==> src/rtl/core_package.sv <==
// Shared core definitions for the memory-access stage: opcodes, funct3 codes,
// FSM state encodings and small helpers for byte-enable/write-data generation.
package core_package;

  typedef enum logic [6:0] {
    OPCODE_LOAD   = 7'b0000011,
    OPCODE_OP_IMM = 7'b0010011,
    OPCODE_STORE  = 7'b0100011,
    OPCODE_OP     = 7'b0110011,
    OPCODE_LUI    = 7'b0110111,
    OPCODE_SYSTEM = 7'b1110011
  } opcode_e;

  typedef logic [1:0] mem_state_e;
  localparam mem_state_e IDLE      = 2'd0;
  localparam mem_state_e REQ       = 2'd1;
  localparam mem_state_e WAIT_RESP = 2'd2;
  localparam mem_state_e OUT       = 2'd3;

  localparam logic [2:0] LB  = 3'b000;
  localparam logic [2:0] LH  = 3'b001;
  localparam logic [2:0] LW  = 3'b010;
  localparam logic [2:0] LBU = 3'b100;
  localparam logic [2:0] LHU = 3'b101;
  localparam logic [2:0] SB  = 3'b000;
  localparam logic [2:0] SH  = 3'b001;
  localparam logic [2:0] SW  = 3'b010;

  // size is funct3[1:0]: 00 byte, 01 half, 10 word
  function automatic logic is_misaligned(input logic [1:0] size, input logic [1:0] a);
    return (size == 2'b01 && a[0]) || (size == 2'b10 && a != 2'b00);
  endfunction

  function automatic logic [3:0] access_be(input logic [1:0] size, input logic [1:0] a);
    case (size)
      2'b00:   return 4'b0001 << a;
      2'b01:   return 4'b0011 << a;
      default: return 4'b1111;
    endcase
  endfunction

  function automatic logic [31:0] store_wdata(input logic [1:0] size, input logic [31:0] d);
    case (size)
      2'b00:   return {4{d[7:0]}};
      2'b01:   return {2{d[15:0]}};
      default: return d;
    endcase
  endfunction

endpackage

==> src/rtl/memory_access_load_extend.sv <==
// Load alignment: picks the addressed byte/half lane out of the response word
// and sign- or zero-extends it according to funct3.
module load_extend
  import core_package::*;
(
  input  logic [1:0]  addr_lo,
  input  logic [2:0]  funct3,
  input  logic [31:0] rdata,
  output logic [31:0] data
);

  logic [7:0]  byte_sel;
  logic [15:0] half_sel;

  assign byte_sel = rdata[8*addr_lo +: 8];
  assign half_sel = addr_lo[1] ? rdata[31:16] : rdata[15:0];

  always_comb begin
    data = rdata;
    case (funct3)
      LB:      data = {{24{byte_sel[7]}}, byte_sel};
      LH:      data = {{16{half_sel[15]}}, half_sel};
      LBU:     data = {24'd0, byte_sel};
      LHU:     data = {16'd0, half_sel};
      default: data = rdata;
    endcase
  end

endmodule

==> src/rtl/memory_access.sv <==
// Memory-access pipeline stage: loads/stores over a req/gnt/rvalid bus and a
// valid/ready write-back bundle. Optional bus timeout under MEM_TIMEOUT_EN.
module memory_access
  import core_package::*;
#(
  parameter int ADDR_W         = 32,
  parameter int TIMEOUT_CYCLES = 255
) (
  input  logic              clk,
  input  logic              reset,
  input  logic              prev_valid_i,
  output logic              self_ready_o,
  output logic              self_valid_o,
  input  logic              next_ready_i,
  input  logic [6:0]        opcode_i,
  input  logic [2:0]        funct3_i,
  input  logic [31:0]       result_i,
  input  logic [31:0]       store_data_i,
  input  logic [4:0]        rd_i,
  input  logic              csr_w_en_i,
  output logic              dmem_req_o,
  output logic              dmem_we_o,
  output logic [3:0]        dmem_be_o,
  output logic [ADDR_W-1:0] dmem_addr_o,
  output logic [31:0]       dmem_wdata_o,
  input  logic              dmem_gnt_i,
  input  logic              dmem_rvalid_i,
  input  logic [31:0]       dmem_rdata_i,
  output logic [31:0]       wb_data_o,
  output logic [4:0]        rd_o,
  output logic              reg_w_en_o,
  output logic              csr_w_en_o,
`ifdef MEM_TIMEOUT_EN
  output logic              bus_err_o,
`endif
  output logic              misaligned_o
);

  mem_state_e  state_reg;
  logic [6:0]  opcode_reg;
  logic [2:0]  funct3_reg;
  logic [31:0] addr_reg;
  logic [31:0] store_data_reg;
  logic [31:0] wb_data_reg;
  logic [4:0]  rd_reg;
  logic        reg_w_en_reg;
  logic        csr_w_en_reg;
  logic        misaligned_reg;
  logic [31:0] load_value;
  logic        in_req;
  logic        is_store_reg;
  logic        accept;
  logic        in_is_mem;

`ifdef MEM_TIMEOUT_EN
  localparam int CNT_W = ($clog2(TIMEOUT_CYCLES + 1) > 8) ? $clog2(TIMEOUT_CYCLES + 1) : 8;
  logic [CNT_W-1:0] cnt_reg;
  logic             bus_err_reg;
  logic             expired;
  assign expired   = (cnt_reg == CNT_W'(TIMEOUT_CYCLES - 1));
  assign bus_err_o = bus_err_reg;
`endif

  load_extend u_load_extend (
    .addr_lo (addr_reg[1:0]),
    .funct3  (funct3_reg),
    .rdata   (dmem_rdata_i),
    .data    (load_value)
  );

  assign in_req       = (state_reg == REQ);
  assign is_store_reg = (opcode_reg == OPCODE_STORE);
  assign in_is_mem    = (opcode_i == OPCODE_LOAD) || (opcode_i == OPCODE_STORE);

  // OUT hands the bundle over and takes the next instruction in the same edge
  assign self_ready_o = (state_reg == IDLE) || (state_reg == OUT && next_ready_i);
  assign accept       = prev_valid_i && self_ready_o;
  assign self_valid_o = (state_reg == OUT);

  assign dmem_req_o   = in_req;
  assign dmem_we_o    = in_req && is_store_reg;
  assign dmem_be_o    = in_req ? access_be(funct3_reg[1:0], addr_reg[1:0]) : 4'b0000;
  assign dmem_addr_o  = in_req ? {addr_reg[ADDR_W-1:2], 2'b00} : '0;
  assign dmem_wdata_o = (in_req && is_store_reg) ? store_wdata(funct3_reg[1:0], store_data_reg) : 32'd0;

  assign wb_data_o    = wb_data_reg;
  assign rd_o         = rd_reg;
  assign reg_w_en_o   = reg_w_en_reg;
  assign csr_w_en_o   = csr_w_en_reg;
  assign misaligned_o = misaligned_reg;

  always_ff @(posedge clk) begin
    if (reset) begin
      state_reg      <= IDLE;
      opcode_reg     <= 7'd0;
      funct3_reg     <= 3'd0;
      addr_reg       <= 32'd0;
      store_data_reg <= 32'd0;
      wb_data_reg    <= 32'd0;
      rd_reg         <= 5'd0;
      reg_w_en_reg   <= 1'b0;
      csr_w_en_reg   <= 1'b0;
      misaligned_reg <= 1'b0;
`ifdef MEM_TIMEOUT_EN
      cnt_reg        <= '0;
      bus_err_reg    <= 1'b0;
`endif
    end else begin
`ifdef MEM_TIMEOUT_EN
      cnt_reg <= '0;
`endif
      if (accept) begin
        opcode_reg     <= opcode_i;
        funct3_reg     <= funct3_i;
        addr_reg       <= result_i;
        store_data_reg <= store_data_i;
        rd_reg         <= rd_i;
        csr_w_en_reg   <= csr_w_en_i;
        wb_data_reg    <= result_i;
`ifdef MEM_TIMEOUT_EN
        bus_err_reg    <= 1'b0;
`endif
        if (!in_is_mem) begin
          reg_w_en_reg   <= (rd_i != 5'd0);
          misaligned_reg <= 1'b0;
          state_reg      <= OUT;
        end else if (is_misaligned(funct3_i[1:0], result_i[1:0])) begin
          reg_w_en_reg   <= 1'b0;
          misaligned_reg <= 1'b1;
          state_reg      <= OUT;
        end else begin
          reg_w_en_reg   <= 1'b0;
          misaligned_reg <= 1'b0;
          state_reg      <= REQ;
        end
      end else begin
        case (state_reg)
          REQ: begin
            if (dmem_gnt_i) begin
              state_reg <= WAIT_RESP;
`ifdef MEM_TIMEOUT_EN
            end else if (expired) begin
              bus_err_reg <= 1'b1;
              state_reg   <= OUT;
            end else begin
              cnt_reg <= cnt_reg + 1'b1;
`endif
            end
          end
          WAIT_RESP: begin
            if (dmem_rvalid_i) begin
              if (!is_store_reg) begin
                wb_data_reg  <= load_value;
                reg_w_en_reg <= (rd_reg != 5'd0);
              end
              state_reg <= OUT;
`ifdef MEM_TIMEOUT_EN
            end else if (expired) begin
              bus_err_reg <= 1'b1;
              state_reg   <= OUT;
            end else begin
              cnt_reg <= cnt_reg + 1'b1;
`endif
            end
          end
          OUT: begin
            if (next_ready_i) state_reg <= IDLE;
          end
          default: state_reg <= IDLE;
        endcase
      end
    end
  end

endmodule

==> config.mk <==
export PLATFORM = ihp-sg13g2
export DESIGN_NAME = memory_access
export DESIGN_NICKNAME = d
export VERILOG_FILES = /design/src/rtl/core_package.sv /design/src/rtl/memory_access_load_extend.sv /design/src/rtl/memory_access.sv
export SDC_FILE = /design/constraint.sdc
export NUM_CORES = 1
export LEC_CHECK = 0
export ABC_AREA = 1
export ABC_CLOCK_PERIOD_IN_PS = 3400
export BUFFER_PORTS_ARGS = -buffer_cell sg13g2_buf_4
export CAP_MARGIN = 20
export CORE_MARGIN = 22
export CORE_UTILIZATION = 30
export CTS_CLUSTER_DIAMETER = 120
export DETAILED_ROUTE_END_ITERATION = 8
export PLACE_DENSITY = 0.56
export SLEW_MARGIN = 20
export SYNTH_ARGS = -nofsm -noshare
export SYNTH_HDL_FRONTEND = slang
export SYNTH_SLANG_ARGS = --single-unit
==> constraint.sdc <==
create_clock -name clk -period 3.4 [get_ports clk]
set_input_delay 0.17 -clock clk [delete_from_list [all_inputs] [get_ports clk]]
set_output_delay 0.17 -clock clk [all_outputs]
set_load 0.05 [all_outputs]
; Yosys cells after proc, flatten, opt, wreduce, memory -nomap -nowiden
; Cells that the tools add are included.
[op_classes]
n_reduce_logical = 18
n_mux = 25
shift = 3
n_eq_ne = 16
[op_table]
columns = op, count
row1 = $mux W32, 6
row2 = $pmux W32 S4, 1
row3 = $pmux W32 S2, 1
row4 = $shiftx A32 B6 Y8, 1
row5 = $mux W16, 1
row6 = $eq A7 B6 Y1 const B, 2
row7 = $mux W2, 6
row8 = $reduce_bool A5 Y1, 2
row9 = $pmux W4 S2, 1
row10 = $eq A7 B2 Y1 const B, 1
row11 = $mux W1, 7
row12 = $eq A2 B1 Y1 const B, 3
row13 = $eq A2 B2 Y1 const B, 3
row14 = $eq A3 B3 Y1 const B, 2
row15 = $pmux W2 S3, 1
row16 = $reduce_and A3 Y1, 2
row17 = $reduce_bool A2 Y1, 3
row18 = $logic_and A1 B1 Y1, 5
row19 = $logic_not A2 Y1, 2
row20 = $mux W4, 1
row21 = $shl A1 B2 Y4 const A, 1
row22 = $shl A2 B2 Y4 const A, 1
row23 = $eq A3 B1 Y1 const B, 1
row24 = $logic_not A3 Y1, 1
row25 = other kinds (5), 7
[totals]
reg_bits = 116
elab_cells = 72
inputBits = 118
output_inout_bits = 112

; Depth between registers and ports, before layout
; Gate-level depths: netlist (run 1).
[logic_depth]
depth_word = 6
ltp_mapped = 12
ltp_nobuf = 10

; By module
; From an unflattened synthesis (run 1), not the netlist that was laid out.
[hier_totals]
hier_cells = 955
area_unflattened_um2 = 12820.6
[by_module_without_submodules]
columns = module, n_inst, area_each_um2, seq_area_each_um2, cells_each
row1 = memory_access, 1, 11670.2, 5682.7, 820
row2 = load_extend, 1, 1150.3, 0.0, 135

; Worst setup path before layout (run 1)
; OpenSTA, ideal clock, no wires.
[synth_timing]
path_kind = register to output
from = reg state_reg[0]
to = out dmem_wdata_o[28]
t_arrival_ns = 1.561
slack_ns = 1.669
path_stages_with_launch = 9
t_required_ns = 3.230
path_buffers = 2
path_cell_list = dfrbpq_1 buf_8 inv_2 nor2_2 inv_2 nor2_1 inv_2 buf_2 a21oi_1
[synth_between]
elab_chain_cells = 3
[synth_rtl]
columns = item, line
row1 = start: declaration, memory_access.sv:39  ; mem_state_e state_reg;
row2 = start signal: assignment, memory_access.sv:94  ; state_reg <= IDLE;
row3 = start signal: assignment, memory_access.sv:126  ; state_reg <= OUT;
row4 = start signal: assignment, memory_access.sv:130  ; state_reg <= OUT;
row5 = $eq A2 B1 Y1, memory_access.sv:71  ; assign in_req = (state_reg == REQ);
row6 = via dmem_req_o, memory_access.sv:21  ; output logic dmem_req_o,
row7 = $logic_and A1 B1 Y1, --
row8 = via dmem_we_o, memory_access.sv:22  ; output logic dmem_we_o,
row9 = $mux W32, memory_access.sv:84  ; assign dmem_wdata_o = (in_req && is_store_reg) ? store_wdata(funct3_reg[1:0], store_data_reg) : 32'd0;
row10 = end: declaration, memory_access.sv:25  ; output logic [31:0] dmem_wdata_o,
; The timed path passes the listed nets, and every way through them passes these cells.

; Worst setup path after layout (run 1)
[layout_timing]
from = reg state_reg[0]
to = out dmem_addr_o[29]
[layout_between]
elab_chain_cells = 2
[layout_rtl]
columns = item, line
row1 = $eq A2 B1 Y1, memory_access.sv:71
row2 = $mux W32, memory_access.sv:83  ; assign dmem_addr_o = in_req ? {addr_reg[ADDR_W-1:2], 2'b00} : '0;
row3 = end: declaration, memory_access.sv:24  ; output logic [ADDR_W-1:0] dmem_addr_o,
; No other way between the ends.

==> impl_metrics.ini, run 1 <==
[status]
status = complete, but fails checks
failed_checks = fanout limit

[detailed_routing]
drtIter0Drc = 231
wirelength_mm = 35.1
remaining_drc_errors = 0
avgRoutedWirePerCell_microns = 26.1
drtAntennaViolNets = 0
vias = 6590
drt_pass1_iterations = 4
vias_per_cell = 4.90

[synthesis]
synth_xor_area_frac = 0.00238
yosys.area_share.simple = 0.229
synth_comb_area_leader = simple AND/OR/NAND/NOR gates
synthTopCellsByArea = dfrbpq_1 47%, a21oi_1 9.5%, o21ai_1 7.8%
synth_top_area_share = 0.465
yosysTopAreaCell = dfrbpq_1
synth_area_per_cell_sq_um = 13.8
ys.warnings.count = 1
synth_mux_area_frac = 0
synth_cells = 888
yosysMostFrequentCell = a21oi_1
yosysUniqueCellTypes = 31
syn-cell-area_sq_um = 12200
synthFlopType = dfrbpq_1
synth_compound_area_frac = 0.183
synthTopCellsByCount = 128 x a21oi_1, 125 x nand2_1, 116 x dfrbpq_1, 110 x inv_1
ys_ff_latch = 116
seq_area_frac_synth = 0.465

[clocking]
h-tree-depth = 5
numCtsBuffers = 49
ctsResizeCount = 0
cts_tree = done
clkSlewWorstSetupHoldPaths_ns = 0.02
clkSinkCount = 116
clkLatencyLatePin_ns = 0.37
cts_buffer_depth = 3
ctsRootBufferMaster = buf_8

[worst_setup_path]
cp.arrival_ns = 1.76
start_kind = flop
worstSetupPathType = flop to output pin
cp_max_fo = 8
endpoint_kind = output pin
required_ns = 3.23

[power]
p_clk_frac = 0.281
switchingPower_mw = 2.26
power_density_nw_per_um2 = 383
power_frac_seq = 0.387
p_int_mw = 4.75
combPwrFrac = 0.332
peakVddDrop_v = 0.00664
leakagePower_nw = 1510
power.share.switching = 0.323

[sta]
finalCriticalPeriod_ns = 1.93
slew_violations = 0
whs_ns = 0.0173
min_period_over_period = 0.569
max_freq_ghz = 0.517
timing_hold_violations_final = 0
fin_setup_tns_ns = 0
setup_violations = 0
drv_fanout = 1
grt_setup_unrepaired = no
max-slew-margin-rel = 0.840
worst_pin_slew_ns = 0.401
fin_skew_ns = 0.00430

[finish]
drive_gt1_frac = 0.241
nFillCells = 2496
final_util = 0.454
syn_to_final_growth_pct = 50.1
multi_input_area_sq_um = 5070
diodes = 0
seqCellArea_sq_um = 5680
nets = 1453

[die]
dieArea_sq_um = 60400
die_w_microns = 246
start_util = 0.302
ios = 230
core_area_sq_um = 40400
taps = 0
row_count = 53
die_y_microns = 246

[worst_hold_path]
hp-class = input port to flop

[flow_run]
drv_cap = 0

[grt]
track_usage = 0.0776
grt_max_degree = 17
grt-ovfl-total = 0
grt_pass1_vias = 7168
antenna_found_initial = 0
grt_pass1_wl_mm = 52.6

[placement]
dp_hpwl_mm = 29.3
gp_congestion = 0.589
io_buffers = 227
stage by stage:
step,std cells,instance area [sq um],power [mW],setup slack (ns)
5_1_grt,1345,18300,7.42,1.23
6_report,1345,18300,7.01,1.47
3_5_place_dp,1246,16100,5.06,1.64
2_1_floorplan,1004,13100,4.35,1.67
4_1_cts,1343,18300,7.09,1.38
3_3_place_gp,1246,16100,5.05,1.67
critical path: stages (launching register included):
cell      delay, ns
dfrbpq_1       0.24
inv_2          0.06
nor2_2         0.14
inv_2          0.06
buf_1          0.16
buf_1          0.17
buf_1          0.16
buf_1          0.17
nor2_1         0.10
buf_4          0.15
per-layer routing:
| layer | vias to the layer above | wire length [microns] | global-route usage |
|---|---|---|---|
| Metal3 | 45 | 16600 | 0.134 |
| Metal1 | 3701 | - | - |
| Metal5 | - | 0 | 0 |
| Metal2 | 2844 | 18200 | 0.181 |
| Metal4 | 0 | 252 | 0.000430 |
timing repair:
item / 4_1_cts / 5_1_grt
hold buffers: 36 / 2
endpoints found under the hold margin: 36 / 2
setup buffers: 0 / 0
power by group through the flow:
stage	Combinational, mW	Sequential [mW]	Clock, mW
after floorplan	1.37	2.98	0
after global placement	2.31	2.73	0
after detailed placement	2.33	2.73	0
after CTS	2.37	2.72	2.00
after global routing	2.59	2.76	2.07
final	2.33	2.72	1.97
kinds of logic after synthesis:
| logic type | Yosys count |
|---|---|
| buf+inv | 181 |
| simple gates | 343 |
| compound gates | 244 |
| other cells | 2 |
| xor+xnor | 2 |
| flops | 116 |
final cells by class:
type | instances | share of cell area
clock buffers | 49 | 0.0820
repair buffers | 344 | 0.245
tie cells | 118 | 0.0467
inverters | 117 | 0.0360
flip-flops and latches | 116 | 0.310
clock inverters | 12 | 0.00356
multi-input cells | 589 | 0.277
layout by cell type, fill, tap and decap left out:
| cell | Yosys | final |
|---|---|---|
| nor3_2 | 1 | 1 |
| o21ai_1 | 105 | 105 |
| buf_4 | 12 | 227 |
| inv_2 | 6 | 6 |
| nand2_2 | 5 | 5 |
| nand3_1 | 19 | 19 |
| nor2b_2 | 12 | 12 |
| dlygate4sd3_1 | 0 | 38 |
| a22oi_1 | 9 | 9 |
| a21oi_2 | 1 | 1 |
| inv_8 | 1 | 1 |
| nand3b_1 | 1 | 1 |
| buf_2 | 18 | 1 |
| and3_1 | 1 | 1 |
| dfrbpq_1 | 116 | 116 |
| xnor2_1 | 2 | 2 |
| tielo | 1 | 2 |
| nor3_1 | 5 | 5 |
| nand2_1 | 125 | 125 |
| tiehi | 1 | 116 |
| nor2_2 | 21 | 21 |
| a221oi_1 | 1 | 1 |
| buf_1 | 23 | 78 |
| inv_1 | 110 | 122 |
| and2_1 | 8 | 8 |
| nor2b_1 | 31 | 31 |
| a21oi_1 | 128 | 128 |
| buf_16 | 1 | 16 |
| nor4_1 | 2 | 2 |
| nand2b_1 | 7 | 7 |
| nor2_1 | 105 | 105 |
| buf_8 | 10 | 33 |
path summary, 6_finish.rpt:
kind	start	to	slack, ns	depth (start not counted)
max reg2reg	state_reg[0]$_SDFFE_PP0P_	wb_data_o[30]$_SDFFE_PP0P_	1.65	9
min reg2reg	store_data_reg[18]$_SDFFE_PP0P_	store_data_reg[18]$_SDFFE_PP0P_	0.28	2
max	state_reg[0]$_SDFFE_PP0P_	dmem_addr_o[29]	1.47	9
min	rd_i[4]	rd_o[4]$_SDFFE_PP0P_	0.02	3
Power figures use the tool's default switching activity.
==> run 2: changes to the inputs <==
Settings changed: ABC_CLOCK_PERIOD_IN_PS 3400 to 1900.
Clock period 3.4 ns to 1.9 ns, I/O delays scaled along.
==> run 2 against run 1 <==
Against the previous run:
- the run still ends with fanout limit unresolved
- via count grew 6.2%
- first-iteration DRC count grew 10%
- clock skew grew 0.0028 ns
- clock power grew 78%
- combinational power grew 86%
- global-route usage grew 0.32 points
- setup slack lost 1.3 ns
- non-clock buffer count grew 62
- wire length grew 4.7%
- register-to-register slack lost 1.4 ns
- critical path type unchanged
- largest cell class unchanged
- largest power group unchanged
- highest routed layer unchanged
==> impl_metrics.ini, run 2 (synthesized netlist as in run 1, its figures left out) <==
[die]
die_w_microns = 246
ios = 230
core_area_sq_um = 40400
taps = 0
dieArea_sq_um = 60400
die_y_microns = 246
start_util = 0.302
row_count = 53

[detailed_routing]
wl_metal2_mm = 19.1
avgRoutedWirePerCell_microns = 26.1
remaining_drc_errors = 0
wirelength_mm = 36.7
highest_layer = Metal4
drtAntennaViolNets = 0
drtIter0Drc = 255
vias = 6997
wl_metal4_microns = 288
route.metal3.wl_mm = 17.3
drt_pass1_iterations = 4
vias_per_cell = 4.97

[sta]
fin_skew_ns = 0.00707
worst_pin_slew_ns = 0.386
max_freq_ghz = 0.575
setup_violations = 0
finalCriticalPeriod_ns = 1.74
slew_violations = 0
fin_setup_tns_ns = 0
timing_hold_violations_final = 0
drv_fanout = 1
grt_setup_unrepaired = yes
max-slew-margin-rel = 0.846
min_period_over_period = 0.915

[power]
peakVddDrop_v = 0.0199
total_power_mw = 12.7
leakagePower_nw = 1470
power_density_nw_per_um2 = 661

[clocking]
clkSlewWorstSetupHoldPaths_ns = 0.02
clkLatencyLatePin_ns = 0.37
h-tree-depth = 5
ctsRootBufferMaster = buf_8
cts_buffer_depth = 3
clkSinkCount = 116
postCtsSetupBuffers = 0
cts_tree = done
numCtsBuffers = 49

[worst_setup_path]
cp.arrival_ns = 1.64
critPathMaxStageDelay_ns = 0.24
regToRegSetupSlack_ns = 0.27
cp_common_cell = inv_2
worstSetupPathType = flop to output pin
reg2reg_depth = 7
worstReg2RegStart = state_reg[0]$_SDFFE_PP0P_
cp_max_fo = 7
start_kind = flop
slowest_stage = dfrbpq_1
required_ns = 1.80
critical_path.top_delay_family = buffers and inverters
path_cells = inv_2 -> nor2_2 -> inv_2 -> nor2_2 -> inv_2 -> buf_1 -> buf_1 -> nor2_1 -> buf_4
worst-path-buf-inv = 6
r2r-end = addr_reg[30]$_SDFFE_PP0P_
endpoint_kind = output pin

[grt]
antenna_found_initial = 0
grt_max_degree = 17
grt_pass1_vias = 7591
grt_pass1_wl_mm = 54.9
track_usage = 0.0808
grt-ovfl-total = 0

[worst_hold_path]
hold_end = state_reg[0]$_SDFFE_PP0P_
hp-class = input port to flop
hold_depth = 3
hold_start = dmem_rvalid_i

[placement]
io_buffers = 227
dp_hpwl_mm = 29.9
gp_congestion = 0.586

[finish]
layout_commonest_cell = buf_4
diodes = 0
drive_gt1_frac = 0.236
most-common-layout-cells = 227 x buf_4, 128 x a21oi_1, 125 x nand2_1
syn_to_final_growth_pct = 57.7
nets = 1515
nFillCells = 2457

[status]
failed_checks = fanout limit
status = complete, but fails checks

[flow_run]
drv_cap = 0
==> run 2: cell count changes in the layout (fill, tap and decap cells not counted), sizes merged <==
cell | before | now
buf | 355 | 366
dlygate4sd3 | 38 | 89
==> run 2: report_power, final <==
part / switching [mW] / internal [mW]
clock: 0.998 / 2.51
sequential: 0.342 / 4.53
combinational: 2.79 / 1.55
==> run 2: layout make-up <==
class	count	area, sq um	share of cell area
clock buffers	49	1500	0.0781
clock inverters	12	65.3	0.00339
inverters	117	660	0.0343
multi-input cells	589	5080	0.264
flip-flops and latches	116	5680	0.295
tie cells	118	856	0.0445
repair buffers	406	5420	0.281
==> run 2: worst max path at each step <==
| stage | from | to | cells after the start |
|---|---|---|---|
| after floorplan | state_reg[0]$_SDFFE_PP0P_ | dmem_wdata_o[28] | 8 |
| after global routing | state_reg[0]$_SDFFE_PP0P_ | dmem_wdata_o[4] | 9 |
| after CTS | state_reg[0]$_SDFFE_PP0P_ | dmem_addr_o[17] | 8 |
| after global placement | state_reg[0]$_SDFFE_PP0P_ | dmem_addr_o[17] | 8 |
| after detailed placement | state_reg[0]$_SDFFE_PP0P_ | dmem_addr_o[17] | 8 |
| final | state_reg[0]$_SDFFE_PP0P_ | dmem_wdata_o[4] | 9 |
==> run 2: timing repair <==
item / CTS / global route
hold buffers: 89 / 0
gates resized for setup: 0 / 3
endpoints found under the setup margin: 0 / 26
endpoints found under the hold margin: 92 / 0
==> run 2: metrics by stage <==
step / utilization / area (sq um) / setup slack, ns / hold slack [ns] / std cells
floorplan: - / 13100 / 0.244 / 0.207 / 1004
global placement: 0.402 / 16200 / 0.416 / 0.277 / 1257
detailed placement: 0.402 / 16200 / 0.400 / 0.279 / 1257
CTS: 0.477 / 19300 / 0.0109 / 0.0158 / 1407
global route: 0.477 / 19300 / -0.0347 / 0.0325 / 1407
finish: 0.477 / 19300 / 0.161 / 0.0346 / 1407
==> run 2: routing by layer <==
metal   GRT usage  vias up
Metal5          0        -
Metal4   0.000860        0
Metal1          -     3826
Metal3      0.138       51
Metal2      0.190     3120
==> run 2: worst register-to-register path: cells and delay by family, from the launching register on <==
| family | cells | stage delay [ns] |
|---|---|---|
| xor gates and xnor gates | 1 | 0.13 |
| and+or+nand+nor | 3 | 0.38 |
| AOI/OAI and AO/OA | 1 | 0.13 |
| DFF | 1 | 0.24 |
| buffers and inverters | 2 | 0.65 |
==> run 3: changes to the inputs <==
Settings changed: ABC_AREA 1 to default.
==> run 3 against run 2 <==
Against the previous run:
- the flow still finishes with violations (fanout limit)
- setup slack worse by 0.033 ns
- critical path type is now flop to flop
- clock skew is 0.0013 ns lower
- critical path depth is 1 lower
- clock power hardly changed
- cell area is 0.99% higher
- area after synthesis is 2.7% lower
- sequential power is 24% lower
- global-route usage is 0.24 points higher
- critical endpoint is now wb_data_o[22]$_SDFFE_PP0P_
==> impl_metrics.ini, run 3 <==
[power]
power.share.switching = 0.219
power_density_nw_per_um2 = 446
switchingPower_mw = 1.90
peakVddDrop_v = 0.0216
combPwrFrac = 0.166
leakagePower_nw = 1380
p_int_mw = 6.76
power_frac_seq = 0.429
p_clk_frac = 0.405

[clocking]
clkLatencyLatePin_ns = 0.37
numCtsBuffers = 49
ctsRootBufferMaster = buf_8
h-tree-depth = 5
clkSlewWorstSetupHoldPaths_ns = 0.02
cts_buffer_depth = 3
cts_tree = done
clkSinkCount = 116

[worst_setup_path]
endpoint_kind = flop
slowest_stage = dlygate4sd3_1
required_ns = 2.14
cp.arrival_ns = 2.02
cp_max_fo = 8
path_cells = buf_1 -> mux2_1 -> nand3_1 -> a21oi_1 -> nor2_2 -> buf_2 -> a221oi_1 -> dlygate4sd3_1
start_kind = flop
worstSetupPathType = flop to flop
critPathMaxStageDelay_ns = 0.41
reg2reg_depth = 8

[sta]
drv_fanout = 1
slew_violations = 0
setup_violations = 0
whs_ns = 0.0232
min_period_over_period = 0.933
timing_hold_violations_final = 0
worst_pin_slew_ns = 0.526
fin_skew_ns = 0.00582
grt_setup_unrepaired = yes
max_freq_ghz = 0.564
finalCriticalPeriod_ns = 1.77
max-slew-margin-rel = 0.790

[synthesis]
yosysTopAreaCell = dfrbpq_1
synthTopCellsByArea = dfrbpq_1 48%, nand2_1 13%, a21oi_1 10%
synth_area_per_cell_sq_um = 14.6
synthFlopType = dfrbpq_1
seq_area_frac_synth = 0.478
synthTopCellsByCount = 209 x nand2_1, 132 x a21oi_1, 116 x dfrbpq_1, 51 x and2_1, 39 x inv_1
yosysMostFrequentCell = nand2_1
yosysUniqueCellTypes = 36
synth_top_area_share = 0.478
syn-cell-area_sq_um = 11900
synth_cells = 813
ys.warnings.count = 1
ys_ff_latch = 116

[finish]
syn_to_final_growth_pct = 63.6
drive_gt1_frac = 0.218
most-common-layout-cells = 228 x buf_4, 209 x nand2_1, 131 x a21oi_1
final_util = 0.498
diodes = 0
nets = 1463
layout_commonest_cell = buf_4

[die]
taps = 0
die_w_microns = 243
row_count = 52
dieArea_sq_um = 59100
die_y_microns = 243
start_util = 0.304
core_area_sq_um = 39100
ios = 230

[grt]
track_usage = 0.0832
antenna_found_initial = 0
grt_pass1_vias = 7559
grt_pass1_wl_mm = 55.1
grt_max_degree = 17
grt-ovfl-total = 0

[worst_hold_path]
hp-class = input port to flop
hold_depth = 3

[detailed_routing]
drtAntennaViolNets = 0
drtIter0Drc = 292
drt_pass1_iterations = 4
avgRoutedWirePerCell_microns = 27.6
wirelength_mm = 37.5
vias = 7119
remaining_drc_errors = 0
vias_per_cell = 5.25

[status]
status = complete, but fails checks
failed_checks = fanout limit

[placement]
dp_hpwl_mm = 29.7
gp_congestion = 0.571
io_buffers = 227

[flow_run]
drv_cap = 0
[run 3: path summary, 6_finish.rpt]
| kind | endpoint | slack, ns | start |
|---|---|---|---|
| max | wb_data_o[22]$_SDFFE_PP0P_ | 0.13 | addr_reg[1]$_SDFFE_PP0P_ |
| min | state_reg[0]$_SDFFE_PP0P_ | 0.02 | dmem_gnt_i |
| max reg2reg | wb_data_o[22]$_SDFFE_PP0P_ | 0.13 | addr_reg[1]$_SDFFE_PP0P_ |
| min reg2reg | addr_reg[16]$_SDFFE_PP0P_ | 0.29 | addr_reg[16]$_SDFFE_PP0P_ |
[run 3: metal layers]
layer	GRT usage	vias to the layer above	routed length (microns)	part of all wire
Metal1	-	3761	-	-
Metal2	0.201	3245	19800	0.53
Metal3	0.138	113	17100	0.46
Metal4	0.00112	0	597	0.016
Metal5	0	-	0	0
[run 3: timing repair]
item                                    in CTS  in global routing
hold buffers                               114                  0
setup buffers                                0                  6
endpoints found under the setup margin       0                 31
endpoints found under the hold margin      110                  0
gates resized for setup                      0                  5
[run 3: power by group through the flow]
stage	registers (mW)	clock network, mW	logic, mW
CTS	3.72	3.54	1.44
finish	3.72	3.51	1.44
global placement	3.74	0	1.25
floorplan	3.86	0	0.629
detailed placement	3.74	0	1.25
global route	3.74	3.68	1.57
[run 3: layout make-up]
class	count	area, sq um
tie	118	856
clock inverter	12	65.3
inverter	40	220
fill	2302	19600
sequential	116	5680
clock buffer	49	1500
timing repair buffer	430	5820
multi-input combinational	590	5300
[run 3: through the flow]
step           TNS [ns]  area (sq um)  power, mW  cells  worst slack, ns
2_1_floorplan         0         12700       4.49    929            0.707
3_3_place_gp          0         16000       4.98   1174            0.441
3_5_place_dp          0         16000       4.99   1174            0.338
4_1_cts               0         19400       8.69   1349           0.0269
5_1_grt        -0.00839         19500       8.98   1355         -0.00839
6_report              0         19500       8.67   1355            0.128
[run 3: kinds of logic (layout without fill, tap and decap cells)]
kind of cell    after synthesis  count (layout)  share of synthesized area
other cells                   2             118                    0.00122
simple gates                377             377                      0.258
buf+inv                     105             531                     0.0757
compound gates              200             200                      0.166
mux                          12              12                     0.0200
xor+xnor                      1               1                    0.00122
flops                       116             116                      0.478
[run 3: worst max-delay path: cells and delay by family (launching register included)]
kind | cells | cell delay (ns)
AO/OA/AOI/OAI | 2 | 0.17
buffers and inverters | 3 | 0.77
flip-flops | 1 | 0.26
multiplexers | 1 | 0.23
AND/OR/NAND/NOR | 2 | 0.21
